## src/rtl/regfile_wr_arbiter.sv

```systemverilog
// Register-file write-port controller: round-robin sharing between requesters A and B.
// Define REGFILE_CLEAR_EN to sweep every register to zero after reset (busy high meanwhile).
module regfile_wr_arbiter #(
  parameter int DATA_W = 32,
  parameter int ADDR_W = 4,
  parameter int NREGS  = 16
) (
  input  logic              CLK,
  input  logic              RESET,
  input  logic              a_req,
  input  logic [ADDR_W-1:0] a_addr,
  input  logic [DATA_W-1:0] a_data,
  input  logic              b_req,
  input  logic [ADDR_W-1:0] b_addr,
  input  logic [DATA_W-1:0] b_data,
  output logic              a_gnt,
  output logic              b_gnt,
  output logic              busy,
  output logic              RegWr,
  output logic [ADDR_W-1:0] Waddr,
  output logic [DATA_W-1:0] Writedata
);

  // Handshake: a requester holds req/addr/data until it sees its one-cycle gnt; while
  // its gnt is high it is not eligible, so a request still held in that cycle is written once.
  logic              ptr_q, ptr_d;  // 0: A wins a tie, 1: B wins a tie
  logic              a_gnt_q, a_gnt_d;
  logic              b_gnt_q, b_gnt_d;
  logic              regwr_q, regwr_d;
  logic [ADDR_W-1:0] waddr_q, waddr_d;
  logic [DATA_W-1:0] wdata_q, wdata_d;
  logic              a_elig, b_elig, a_win, b_win;
  logic              clearing;

  // The clear sweep walks addresses 0..NREGS-1, so NREGS must equal 2**ADDR_W.
  if (NREGS != (1 << ADDR_W)) begin : g_nregs_mismatch
  end

`ifdef REGFILE_CLEAR_EN
  typedef enum logic {ST_CLEAR, ST_RUN} state_e;
  localparam logic [ADDR_W-1:0] LAST_ADDR = ADDR_W'(NREGS - 1);

  state_e            state_q, state_d;
  logic [ADDR_W-1:0] cnt_q, cnt_d;

  // busy is the externally visible view of the FSM state.
  assign clearing = (state_q == ST_CLEAR);

  always_ff @(posedge CLK or posedge RESET) begin
    if (RESET) begin
      state_q <= ST_CLEAR;
      cnt_q   <= '0;
    end else begin
      state_q <= state_d;
      cnt_q   <= cnt_d;
    end
  end
`else
  assign clearing = 1'b0;
`endif

  assign a_elig = a_req & ~a_gnt_q;
  assign b_elig = b_req & ~b_gnt_q;
  assign a_win  = a_elig & (~b_elig | ~ptr_q);
  assign b_win  = b_elig & ~a_win;

  always_comb begin
    ptr_d   = ptr_q;
    a_gnt_d = 1'b0;
    b_gnt_d = 1'b0;
    regwr_d = 1'b0;
    waddr_d = waddr_q;
    wdata_d = wdata_q;
`ifdef REGFILE_CLEAR_EN
    state_d = state_q;
    cnt_d   = cnt_q;
`endif
    if (clearing) begin
`ifdef REGFILE_CLEAR_EN
      regwr_d = 1'b1;
      waddr_d = cnt_q;
      wdata_d = '0;
      cnt_d   = cnt_q + 1'b1;
      if (cnt_q == LAST_ADDR) state_d = ST_RUN;
`endif
    end else if (a_win) begin
      regwr_d = 1'b1;
      waddr_d = a_addr;
      wdata_d = a_data;
      a_gnt_d = 1'b1;
      ptr_d   = 1'b1;
    end else if (b_win) begin
      regwr_d = 1'b1;
      waddr_d = b_addr;
      wdata_d = b_data;
      b_gnt_d = 1'b1;
      ptr_d   = 1'b0;
    end
  end

  always_ff @(posedge CLK or posedge RESET) begin
    if (RESET) begin
      ptr_q   <= 1'b0;
      a_gnt_q <= 1'b0;
      b_gnt_q <= 1'b0;
      regwr_q <= 1'b0;
      waddr_q <= '0;
      wdata_q <= '0;
    end else begin
      ptr_q   <= ptr_d;
      a_gnt_q <= a_gnt_d;
      b_gnt_q <= b_gnt_d;
      regwr_q <= regwr_d;
      waddr_q <= waddr_d;
      wdata_q <= wdata_d;
    end
  end

  assign a_gnt     = a_gnt_q;
  assign b_gnt     = b_gnt_q;
  assign busy      = clearing;
  assign RegWr     = regwr_q;
  assign Waddr     = waddr_q;
  assign Writedata = wdata_q;

endmodule

```

## config.mk

```make
export PLATFORM = ihp-sg13g2
export DESIGN_NAME = regfile_wr_arbiter
export DESIGN_NICKNAME = d
export VERILOG_FILES = /design/src/rtl/regfile_wr_arbiter.sv
export SDC_FILE = /design/constraint.sdc
export NUM_CORES = 1
export LEC_CHECK = 0
export BUFFER_PORTS_ARGS = -buffer_cell sg13g2_buf_4
export CORE_MARGIN = 30
export CORE_UTILIZATION = 45
export DETAILED_ROUTE_END_ITERATION = 8
export GPL_ROUTABILITY_DRIVEN = 0
export GPL_TIMING_DRIVEN = 0
export PLACE_DENSITY_LB_ADDON = 0.05
export SLEW_MARGIN = 20
export SYNTH_ARGS = -nofsm -noshare
export SYNTH_HDL_FRONTEND = slang
export SYNTH_SLANG_ARGS = --single-unit
```

## constraint.sdc

```tcl
create_clock -name CLK -period 1.3 [get_ports CLK]
set_input_delay 0.195 -clock CLK [delete_from_list [all_inputs] [get_ports CLK]]
set_output_delay 0.195 -clock CLK [all_outputs]
set_load 0.05 [all_outputs]
```

# ---- Yosys cells after proc, flatten, opt, wreduce, memory -nomap -nowiden
# Cells that the tools add are included.
dict set report word_totals {
  inputBits 76
  regBits 40
  word_cells 27
}
dict set report op_classes {
  n_reduce_logical 1
  bitwise 10
  mux 10
}
# operator count
set ops {}
lappend ops {{$mux W32} 2}
lappend ops {{$mux W4} 2}
lappend ops {{$mux W1} 6}
lappend ops {{$not A1 Y1} 5}
lappend ops {{$and A1 B1 Y1} 4}
lappend ops {{$reduce_bool A2 Y1} 1}
lappend ops {{$or A1 B1 Y1} 1}

# ---- Logic depth before layout (Yosys ltp)
# Gate-level depths: netlist of run 1.
dict set report logic_depth {
  ltp_word 9
  depth_mapped 6
  depth_no_buf 4
}

# ---- Worst setup path after synthesis of run 1
# Ideal clock, no wire load.
dict set report synth_timing {
  path_kind {flip-flop to flip-flop}
  startpoint {reg b_gnt_q (netlist: b_gnt)}
  endpoint {reg wdata_q[10] (netlist: Writedata[10])}
  slack_ns 0.332
  setup_time_ns 0.119
  arrival_ns 0.850
  stages_incl_launch_ff 7
  t_required_ns 1.181
  cell_sequence {dfrbpq_1 > nand2b_1 > nor2b_1 > buf_4 > buf_8 > a22oi_1 > nand2_1}
}
dict set report synth_via {
  elab_chain_cells 8
}
# item line_no
set synth_lines {}
lappend synth_lines {{start: declaration} 28} ;# logic b_gnt_q, b_gnt_d;
lappend synth_lines {{start signal: assignment} 112} ;# b_gnt_q <= b_gnt_d;
lappend synth_lines {{$not A1 Y1 (*)} 63} ;# assign b_elig = b_req & ~b_gnt_q;
lappend synth_lines {{$and A1 B1 Y1 (*)} 63}
lappend synth_lines {{$not A1 Y1} 64} ;# assign a_win = a_elig & (~b_elig | ~ptr_q);
lappend synth_lines {{$or A1 B1 Y1} 64}
lappend synth_lines {{$and A1 B1 Y1} 64}
lappend synth_lines {{$not A1 Y1} 65} ;# assign b_win = b_elig & ~a_win;
lappend synth_lines {{$and A1 B1 Y1} 65}
lappend synth_lines {{$reduce_bool A2 Y1 (no line)} -}
lappend synth_lines {{end signal: assignment} 115} ;# wdata_q <= wdata_d;
lappend synth_lines {{end: declaration} 31} ;# logic [DATA_W-1:0] wdata_q, wdata_d;
# Every way passes the cells marked *; elsewhere a longest branch is shown, timed or not.
# A chain may end at the register's enable or synchronous reset.

# ---- Worst setup path after layout of run 1
dict set report layout_timing {
  startpoint {reg b_gnt_q (netlist: b_gnt)}
  endpoint {reg wdata_q[24] (netlist: Writedata[24])}
}
# The elaborated chain is that of the path after synthesis.

==> key figures, run 1 <==
Global routing
  • Initial antenna violation count: 0
  • Largest net degree at the start of global routing: 9
  • First-pass GRT wire length: 14,700 µm
  • GR Overflow Total: 0
  • Vias in the first global route: 1,844
  • Global Route Usage Sum: 6.52%

Critical path
  • CP delay by family, top: buffers and inverters
  • Worst setup EP type: register
  • Startpoint types: register
  • CP Max Fanout: 8
  • Slowest stage delay, CP: 190 ps
  • Worst path depth: 8
  • FF-to-FF path depth: 8
  • Crit path DAT: 1290 ps
  • Worst Path Required: about 1400 ps
  • Kind of critical path: reg -> reg
  • Crit path cell chain: nand3b_1, and2_1, buf_8, buf_4, buf_16, buf_1, a22oi_1, nand2_1
  • Buffer and inverter count on the worst path: 4
  • Slowest CP cell: dfrbpq_1

Yosys
  • Unique masters post-synth: 16
  • Gate Count Post-Synth: 173
  • Area of the mapped netlist: 3280 µm²
  • Register area share after synthesis: 59.7%
  • Mapped Nets: 249
  • Synth Warn #: 1
  • Synth Register Bits: 40
  • Syn_area_per_cell: 19.0 µm²

Clock tree
  • # clock sinks: 40
  • Clock root buffer: buf_4
  • Worst skew pair latency: 220 ps
  • # Post-CTS Setup Buffers: 0
  • CTS tree: done
  • CTS max path bufs: 2
  • H-tree levels: 3
  • Inserted Clock Buffers: 9
  • Reg clk slew, reported paths: 40 ps

Timing
  • Slew Limit Fails: 0
  • Tcrit/Tclk final: 91.8%
  • Unrepaired setup endpoints after global routing: false
  • Relative slew slack: roughly 90%
  • Max-fanout violation count: 0
  • Setup-failing EPs final: 0
  • Setup Skew: 2.00 ps
  • Final hold slack: 134 ps
  • Worst Tran Pin Value: between 200 and 250 ps
  • Final hold violations: 0
  • Minimum clock period: 1190 ps
  • Fmax achieved: 0.838 GHz

Route
  • WL Metal3: 4750 µm
  • Final ANT Viol Nets: 0
  • Routed wl Metal4: around 120 µm
  • Metal2 wire length: 5210 µm
  • Iteration-0 DRC count of the detailed router: 67
  • Vias: 1,647
  • # DRC: 0
  • Wirelength per Cell: 32.1 µm
  • DRT Wirelength: 10,100 µm
  • Router iterations before antenna repair: 4
  • Top layer in use: Metal4
  • Vias per inst: ~5.2

Finish
  • Synth-to-Final Area Change: 59.1%
  • Final core utilization: 73.9%
  • Layout cell share with drive strength beyond 1: 46.5%
  • Final net count: 392
  • Antenna cells: 0
  • Fillers: 321

Floorplanning
  • Core ar.: a little over 7000 µm²
  • Ports: 116
  • Rows: 22
  • Well-tap cell count: 0
  • DIE WIDTH: 145 µm
  • Chip Height: 145 µm
  • Die ar.: 21,100 µm²
  • Starting Density: a little under half

Outcome
  • Status: finished, final reports clean

Pwr
  • Worst vdd ir: a little over 9000 µV
  • Pwr dens: 785 nW/µm²
  • P_leak: approximately 170 nW

Worst hold path
  • Hold depth: 3
  • HP Class: in -> reg

Run
  • Max-cap viol count: 0

Place
  • Port Buffer Count: 114
  • DP Wirelength: roughly 8700 µm
what timing repair did:
action,4_1_cts,5_1_grt
hold endpoints to repair,0,0
setup endpoints to repair,25,25
resized for setup,2,9
hold buffers,0,0
report_power, final:
part / internal, mW / switching (mW) / total (mW)
logic: 0.619 / 0.827 / 1.45
registers: 2.04 / 0.104 / 2.14
clock network: 0.253 / 0.258 / 0.512
cell usage after synthesis:
cell type	count	area (µm²)
nand2_1	72	523
dfrbpq_1	40	1960
a22oi_1	36	391
buf_4	5	72.6
buf_8	4	94.3
inv_1	4	21.8
buf_16	3	136
a21oi_1	1	9.07
and2_1	1	9.07
buf_1	1	7.26
nand2b_1	1	9.07
nand3b_1	1	12.7
nor2b_1	1	9.07
nor2b_2	1	12.7
o21ai_1	1	9.07
tielo	1	7.26
path summary, 6_finish.rpt:
kind	from	end	slack [ps]
hold / removal	b_data[23]	Writedata[23]	130
max in group asynchronous	RESET	Writedata[10]	610
hold reg to reg	Writedata[10]	Writedata[10]	340
min in group asynchronous	RESET	Writedata[31]	370
setup reg to reg	b_gnt	Writedata[24]	110
setup / recovery	b_gnt	Writedata[24]	110
sequential cells by signal, summed over array words and instances (netlist names):
| register | flops |
|---|---|
| RegWr | 1 |
| Waddr | 4 |
| Writedata | 32 |
| a_gnt | 1 |
| b_gnt | 1 |
| ptr_q | 1 |
tightest hold or removal path: cells and delay by family:
kind                   cells  cell delay [ps]
buffers and inverters      1               60
and+or+nand+nor            2               70
layer usage:
layer | up-vias | GRT usage, %
Metal4 | 0 | 0
Metal3 | 14 | 10.8
Metal1 | 903 | -
Metal5 | - | 0
Metal2 | 730 | 15.8
metrics by stage:
stage	power [mW]	setup slack, ps	instances	TNS, ps	instance area [µm²]
final	4.10	106	314	0	5220
after global routing	4.26	3.12	314	0	5220
after CTS	4.12	2.33	314	0	5200
after detailed placement	3.61	-190	305	-3920	5070
after global placement	3.56	-139	287	-5380	4940
after floorplan	2.97	201	173	0	3280
cell families after synthesis:
group / after synthesis / share of synthesized area (%)
simple gates: 77 / 17.5
flops: 40 / 59.7
compound gates: 38 / 12.4
buf+inv: 17 / 10.1
other cells: 1 / 0.221
cell type report:
| class | instances | area, µm² | share of cell area [%] |
|---|---|---|---|
| Sequential cell | 40 | 1960 | 37.5 |
| Timing Repair Buffer | 132 | 1810 | 34.6 |
| Multi-Input combinational cell | 115 | 985 | 18.9 |
| Buffer | 13 | 310 | 5.94 |
| Clock buffer | 9 | 131 | 2.50 |
| Inverter | 4 | 21.8 | 0.417 |
| Tie cell | 1 | 7.26 | 0.139 |
cell usage in the layout (no fill, tap or decap), drive strengths merged:
master	count
a21oi	1
buf	154
nor2b	2
tielo	1
nand2	72
and2	1
o21ai	1
nand3b	1
nand2b	1
a22oi	36
inv	4
dfrbpq	40
Note: power is estimated with default switching activity, not from simulation.
==> run 2: changes to the inputs <==
--- a/config.mk
+++ b/config.mk
@@ -6,12 +6,11 @@
 export NUM_CORES = 1
 export LEC_CHECK = 0
 export BUFFER_PORTS_ARGS = -buffer_cell sg13g2_buf_4
-export CORE_MARGIN = 30
 export CORE_UTILIZATION = 45
 export DETAILED_ROUTE_END_ITERATION = 8
 export GPL_ROUTABILITY_DRIVEN = 0
 export GPL_TIMING_DRIVEN = 0
-export PLACE_DENSITY_LB_ADDON = 0.05
+export PLACE_DENSITY = 0.92
 export SLEW_MARGIN = 20
 export SYNTH_ARGS = -nofsm -noshare
 export SYNTH_HDL_FRONTEND = slang
==> key figures, run 2 (synthesis results as in run 1) <==
Floorplanning
  • DIE WIDTH: 120 µm (-17%)
  • Well-tap cell count: 0 (unchanged)
  • Core ar.: 7070 µm² (unchanged)
  • Die ar.: 14,500 µm² (-31%)
  • Starting Density: 46.5% (unchanged)
  • Chip Height: 120 µm (-17%)
  • Rows: 22 (unchanged)
  • Ports: 116 (unchanged)

Timing
  • Relative slew slack: 90.3% (-0.28 points)
  • Setup ws final: 106 ps (-0.126 ps)
  • Tcrit/Tclk final: 91.9% (about the same)
  • Final hold violations: 0 (unchanged)
  • Slew Limit Fails: 0 (unchanged)
  • Final hold slack: 125 ps (-8.80 ps)
  • Setup-failing EPs final: 0 (unchanged)
  • Worst Tran Pin Value: 243 ps (+6.90 ps)
  • Max-fanout violation count: 0 (unchanged)
  • Fmax achieved: 0.837 GHz (about the same)
  • Unrepaired setup endpoints after global routing: false
  • Minimum clock period: 1190 ps (+0.126 ps)
  • Setup Skew: 5.51 ps (+3.51 ps)

Critical path
  • CP Max Fanout: 8 (unchanged)
  • CP delay by family, top: buffers and inverters
  • Kind of critical path: reg -> reg
  • Worst Path Required: 1400 ps (about the same)
  • Crit path DAT: 1300 ps (about the same)
  • Slowest CP cell: dfrbpq_1
  • Critical R2R Launch: b_gnt
  • Buffer and inverter count on the worst path: 4 (unchanged)
  • Slowest stage delay, CP: 190 ps (about the same)
  • Critical Path Start: b_gnt
  • Crit path cell chain: nand3b_1, and2_1, buf_8, buf_4, buf_16, buf_1, a22oi_1, nand2_1
  • Startpoint types: register
  • Worst setup EP type: register

Route
  • WL Metal3: 3750 µm (-21%)
  • Wirelength per Cell: 28.1 µm (-13%)
  • Vias per inst: 5.28 (+0.73%)
  • Router iterations before antenna repair: 4 (unchanged)
  • # DRC: 0 (unchanged)
  • Routed wl Metal4: 69 µm (-42%)
  • DRT Wirelength: 8810 µm (-13%)
  • Final ANT Viol Nets: 0 (unchanged)
  • Vias: 1,659 (+0.73%)
  • Metal2 wire length: 5000 µm (-4.2%)
  • Iteration-0 DRC count of the detailed router: 84 (+25%)

Finish
  • Antenna cells: 0 (unchanged)
  • Fillers: 318 (-0.93%)
  • Final net count: 392 (unchanged)
  • Synth-to-Final Area Change: 59.0% (about the same)
  • Design Area, Final: 5220 µm² (about the same)
  • Final non-filler cell total: 314 (unchanged)
  • Most frequent cells in the layout: buf_4 (129), nand2_1 (72), dfrbpq_1 (40)
  • Layout cell share with drive strength beyond 1: 45.9% (-0.64 points)
  • Commonest non-fill, non-tap cell in the layout: buf_4
  • Max reg flops: 32 (unchanged)

Clock tree
  • Clock root buffer: buf_4
  • CTS max path bufs: 2 (unchanged)
  • # Post-CTS Setup Buffers: 0 (unchanged)
  • Hold-fix buffers, CTS: 0 (unchanged)
  • Reg clk slew, reported paths: 40 ps (about the same)
  • Worst skew pair latency: 230 ps (about the same)
  • Inserted Clock Buffers: 9 (unchanged)
  • H-tree levels: 3 (unchanged)
  • CTS tree: done
  • # clock sinks: 40 (unchanged)

Global routing
  • First-pass GRT wire length: 13,200 µm (-10%)
  • Global Route Usage Sum: 8.62% (+2.1 points)
  • Vias in the first global route: 1,805 (-2.1%)
  • Initial antenna violation count: 0 (unchanged)
  • Largest net degree at the start of global routing: 9 (unchanged)
  • GR Overflow Total: 0 (unchanged)

Pwr
  • P_leak: 169 nW (+1.3%)
  • Pwr Total: 4.09 mW (-0.28%)
  • Pwr dens: 784 nW/µm² (-0.21%)
  • Worst vdd ir: 7210 µV (-22%)

Place
  • Placed insts: 305 (unchanged)
  • Pre-CTS setup slack: -204 ps (-14.4 ps)
  • DP Wirelength: 7550 µm (-13%)
  • Port Buffer Count: 114 (unchanged)
  • Placed Instance Area: 5070 µm² (unchanged)

Worst hold path
  • HP Class: in -> reg
  • Worst Hold Launch: b_addr[3]

Run
  • Max-cap viol count: 0 (unchanged)

Outcome
  • Status: finished, final reports clean
[run 2: changes by cell type in the layout (fill, tap and decap cells not counted)]
cell   previous run  this run
buf_1             9        11
buf_2             9         7
[run 2: final cells by class]
class                      count  area [µm²]  share of cell area (%)
sequential                    40        1960                    37.5
timing repair buffer         132        1810                    34.6
multi-input combinational    115         985                    18.9
buffer                        13         310                    5.94
clock buffer                   9         131                    2.50
inverter                       4        21.8                   0.417
tie                            1        7.26                   0.139
[run 2: final timing paths]
check,to,slack [ps],cells after the start
min,Waddr[3],130,3
max reg2reg,Writedata[9],110,8
max in group asynchronous,Writedata[0],540,4
min in group asynchronous,Writedata[31],380,3
max,Writedata[9],110,8
min reg2reg,Writedata[13],340,2
[run 2: worst reg2reg max path, stage delays in order, from the launching register on]
cell and delay, ps:
dfrbpq_1 190, nand3b_1 130, and2_1 110, buf_8 80, buf_4 120, buf_16 90, buf_1 140, a22oi_1 130
nand2_1 80
[run 2: where the power goes]
part / internal, mW / switching (mW) / total, mW
combinational: 0.616 / 0.807 / 1.42
clock: 0.253 / 0.264 / 0.518
sequential: 2.04 / 0.109 / 2.15
total: 2.91 / 1.18 / 4.09
[run 2: what timing repair did]
item / in CTS / in global routing
gates cloned: 0 / 0
resized for setup: 2 / 7
endpoints found under the setup margin: 24 / 24
pin swaps: 0 / 0
[run 2: layer usage]
layer | up-vias | track usage (%) | part of all wire, %
Metal3 | 16 | 12.6 | 43
Metal4 | 0 | 0 | 0.78
Metal2 | 741 | 23.1 | 57
Metal1 | 902 | - | -
Metal5 | - | 0 | 0
[run 2: through the flow]
step | utilization, % | setup TNS [ps]
global route | 73.9 | 0
detailed placement | 71.8 | -4110
finish | 73.9 | 0
floorplan | - | 0
CTS | 73.7 | 0
global placement | 69.9 | -4680
==> run 3: changes to the inputs <==
--- a/config.mk
+++ b/config.mk
@@ -6,11 +6,12 @@
 export NUM_CORES = 1
 export LEC_CHECK = 0
 export BUFFER_PORTS_ARGS = -buffer_cell sg13g2_buf_4
-export CORE_UTILIZATION = 45
+export CORE_UTILIZATION = 35
+export CTS_CLUSTER_DIAMETER = 150
 export DETAILED_ROUTE_END_ITERATION = 8
 export GPL_ROUTABILITY_DRIVEN = 0
 export GPL_TIMING_DRIVEN = 0
-export PLACE_DENSITY = 0.92
+export PLACE_DENSITY = 0.76
 export SLEW_MARGIN = 20
 export SYNTH_ARGS = -nofsm -noshare
 export SYNTH_HDL_FRONTEND = slang
==> key figures, run 3 (synthesis results as in run 1) <==
Outcome
  • Status: finished, final reports clean

Finish
  • Final net count: 392 (unchanged)
  • Antenna cells: 0 (unchanged)
  • Final core utilization: 57.2% (-17 points)
  • Max reg flops: 32 (unchanged)
  • Commonest non-fill, non-tap cell in the layout: buf_4
  • Synth-to-Final Area Change: 58.8%
  • Design Area, Final: 5210 µm² (-0.10%)
  • Layout cell share with drive strength beyond 1: 44.9% (-0.96 points)
  • Most frequent cells in the layout: buf_4 (129), nand2_1 (72), dfrbpq_1 (40)

Clock tree
  • Worst skew pair latency: 230 ps (about the same)
  • CTS tree: done
  • H-tree levels: 3 (unchanged)
  • Inserted Clock Buffers: 9 (unchanged)
  • Hold-fix buffers, CTS: 0 (unchanged)
  • # Post-CTS Setup Buffers: 0 (unchanged)
  • # clock sinks: 40 (unchanged)
  • CTS max path bufs: 2 (unchanged)
  • Reg clk slew, reported paths: 40 ps (about the same)
  • Clock root buffer: buf_4
  • Post_cts resized: 2 (unchanged)

Pwr
  • P_leak: 290 nW (+72%)
  • Pwr dens: 784 nW/µm² (about the same)
  • Worst vdd ir: 6200 µV (-14%)
  • Pwr Total: 4.09 mW (about the same)

Timing
  • Fmax achieved: 0.817 GHz (-2.5%)
  • Unrepaired setup endpoints after global routing: false
  • Max-fanout violation count: 0 (unchanged)
  • Final hold violations: 0 (unchanged)
  • Setup TNS: 0 ps (unchanged)
  • Tcrit/Tclk final: 94.2% (+2.3 points)
  • Setup ws final: 75.9 ps (-30.0 ps)
  • Worst Tran Pin Value: 246 ps (+3.43 ps)
  • Slew Limit Fails: 0 (unchanged)
  • Setup-failing EPs final: 0 (unchanged)
  • Relative slew slack: 90.2% (-0.14 points)
  • Minimum clock period: 1220 ps (+30.0 ps)
  • Setup Skew: 2.63 ps (-2.89 ps)

Place
  • Placed Instance Area: 5070 µm² (unchanged)
  • DP Wirelength: 7500 µm (-0.62%)
  • Port Buffer Count: 114 (unchanged)
  • Pre-CTS setup slack: -198 ps (+6.55 ps)

Route
  • Vias: 1,654 (-0.30%)
  • Wirelength per Cell: 28.6 µm (+2.0%)
  • DRT Wirelength: 8990 µm (+2.0%)
  • Final ANT Viol Nets: 0 (unchanged)
  • Iteration-0 DRC count of the detailed router: 44 (-48%)
  • Router iterations before antenna repair: 4 (unchanged)
  • # DRC: 0 (unchanged)
  • Vias per inst: 5.27 (-0.30%)

Critical path
  • Buffer and inverter count on the worst path: 4 (unchanged)
  • Slowest stage delay, CP: 190 ps (about the same)
  • Crit path DAT: 1330 ps (+30 ps)
  • Worst setup EP type: register
  • CP delay by family, top: buffers and inverters
  • Worst Path Required: 1410 ps (about the same)
  • CP Max Fanout: 8 (unchanged)
  • Crit path cell chain: nand2b_1, nor2b_1, buf_4, buf_2, buf_8, buf_1, a22oi_1, nand2_1
  • Worst path depth: 8 (unchanged)
  • Startpoint types: register
  • Slowest CP cell: dfrbpq_1
  • Kind of critical path: reg -> reg
  • FF-to-FF path depth: 8 (unchanged)

Global routing
  • Largest net degree at the start of global routing: 9 (unchanged)
  • GR Overflow Total: 0 (unchanged)
  • First-pass GRT wire length: 13,500 µm (+2.4%)
  • Initial antenna violation count: 0 (unchanged)
  • Vias in the first global route: 1,849 (+2.4%)
  • Global Route Usage Sum: 7.33% (-1.3 points)

Floorplanning
  • Die ar.: 17,400 µm² (+20%)
  • Ports: 116 (unchanged)
  • Chip Height: 132 µm (+9.5%)
  • Rows: 25 (+14%)
  • Starting Density: 36.0% (-10 points)
  • Well-tap cell count: 0 (unchanged)
  • DIE WIDTH: 132 µm (+9.5%)
  • Core ar.: 9120 µm² (+29%)

Run
  • Max-cap viol count: 0 (unchanged)

Worst hold path
  • Hold depth: 3 (unchanged)
  • HP Class: in -> reg
-- run 3: area by class of cell --
class,instances,area (µm²)
Tie cell,1,7.26
Fill cell,518,3900
Buffer,13,310
Clock buffer,9,131
Multi-Input combinational cell,115,985
Sequential cell,40,1960
Inverter,4,21.8
Timing Repair Buffer,132,1800
-- run 3: per-layer routing --
metal / GRT usage (%) / routed length [µm] / vias to the layer above
Metal3: 11.4 / 3910 / 11
Metal2: 18.9 / 5010 / 737
Metal4: 0 / 70 / 0
Metal5: 0 / 0 / -
Metal1: - / - / 906
-- run 3: path summary, 6_finish.rpt --
check                               from             to  slack (ps)
hold reg to reg            Writedata[24]  Writedata[24]         340
setup / recovery                   b_gnt  Writedata[11]          80
hold / removal                b_data[10]  Writedata[10]         120
max in group asynchronous          RESET   Writedata[7]         530
min in group asynchronous          RESET          a_gnt         360
setup reg to reg                   b_gnt  Writedata[11]          80
-- run 3: worst register-to-register path, delay by kind of cell, from the launching register on --
kind	cells	stage delay (ps)
AO/OA/AOI/OAI	1	130
AND/OR/NAND/NOR	3	240
flip-flops	1	190
buffers and inverters	4	540
-- run 3: stage by stage --
| step | cells | hold slack, ps |
|---|---|---|
| final | 314 | 124 |
| after global routing | 314 | 97.8 |
| after CTS | 314 | 113 |
| after detailed placement | 305 | 322 |
| after global placement | 287 | 320 |
| after floorplan | 173 | 294 |
-- run 3: power breakdown --
part | switching (mW) | total, mW | internal [mW]
clock | 0.270 | 0.524 | 0.253
combinational | 0.807 | 1.42 | 0.614
sequential | 0.103 | 2.14 | 2.04
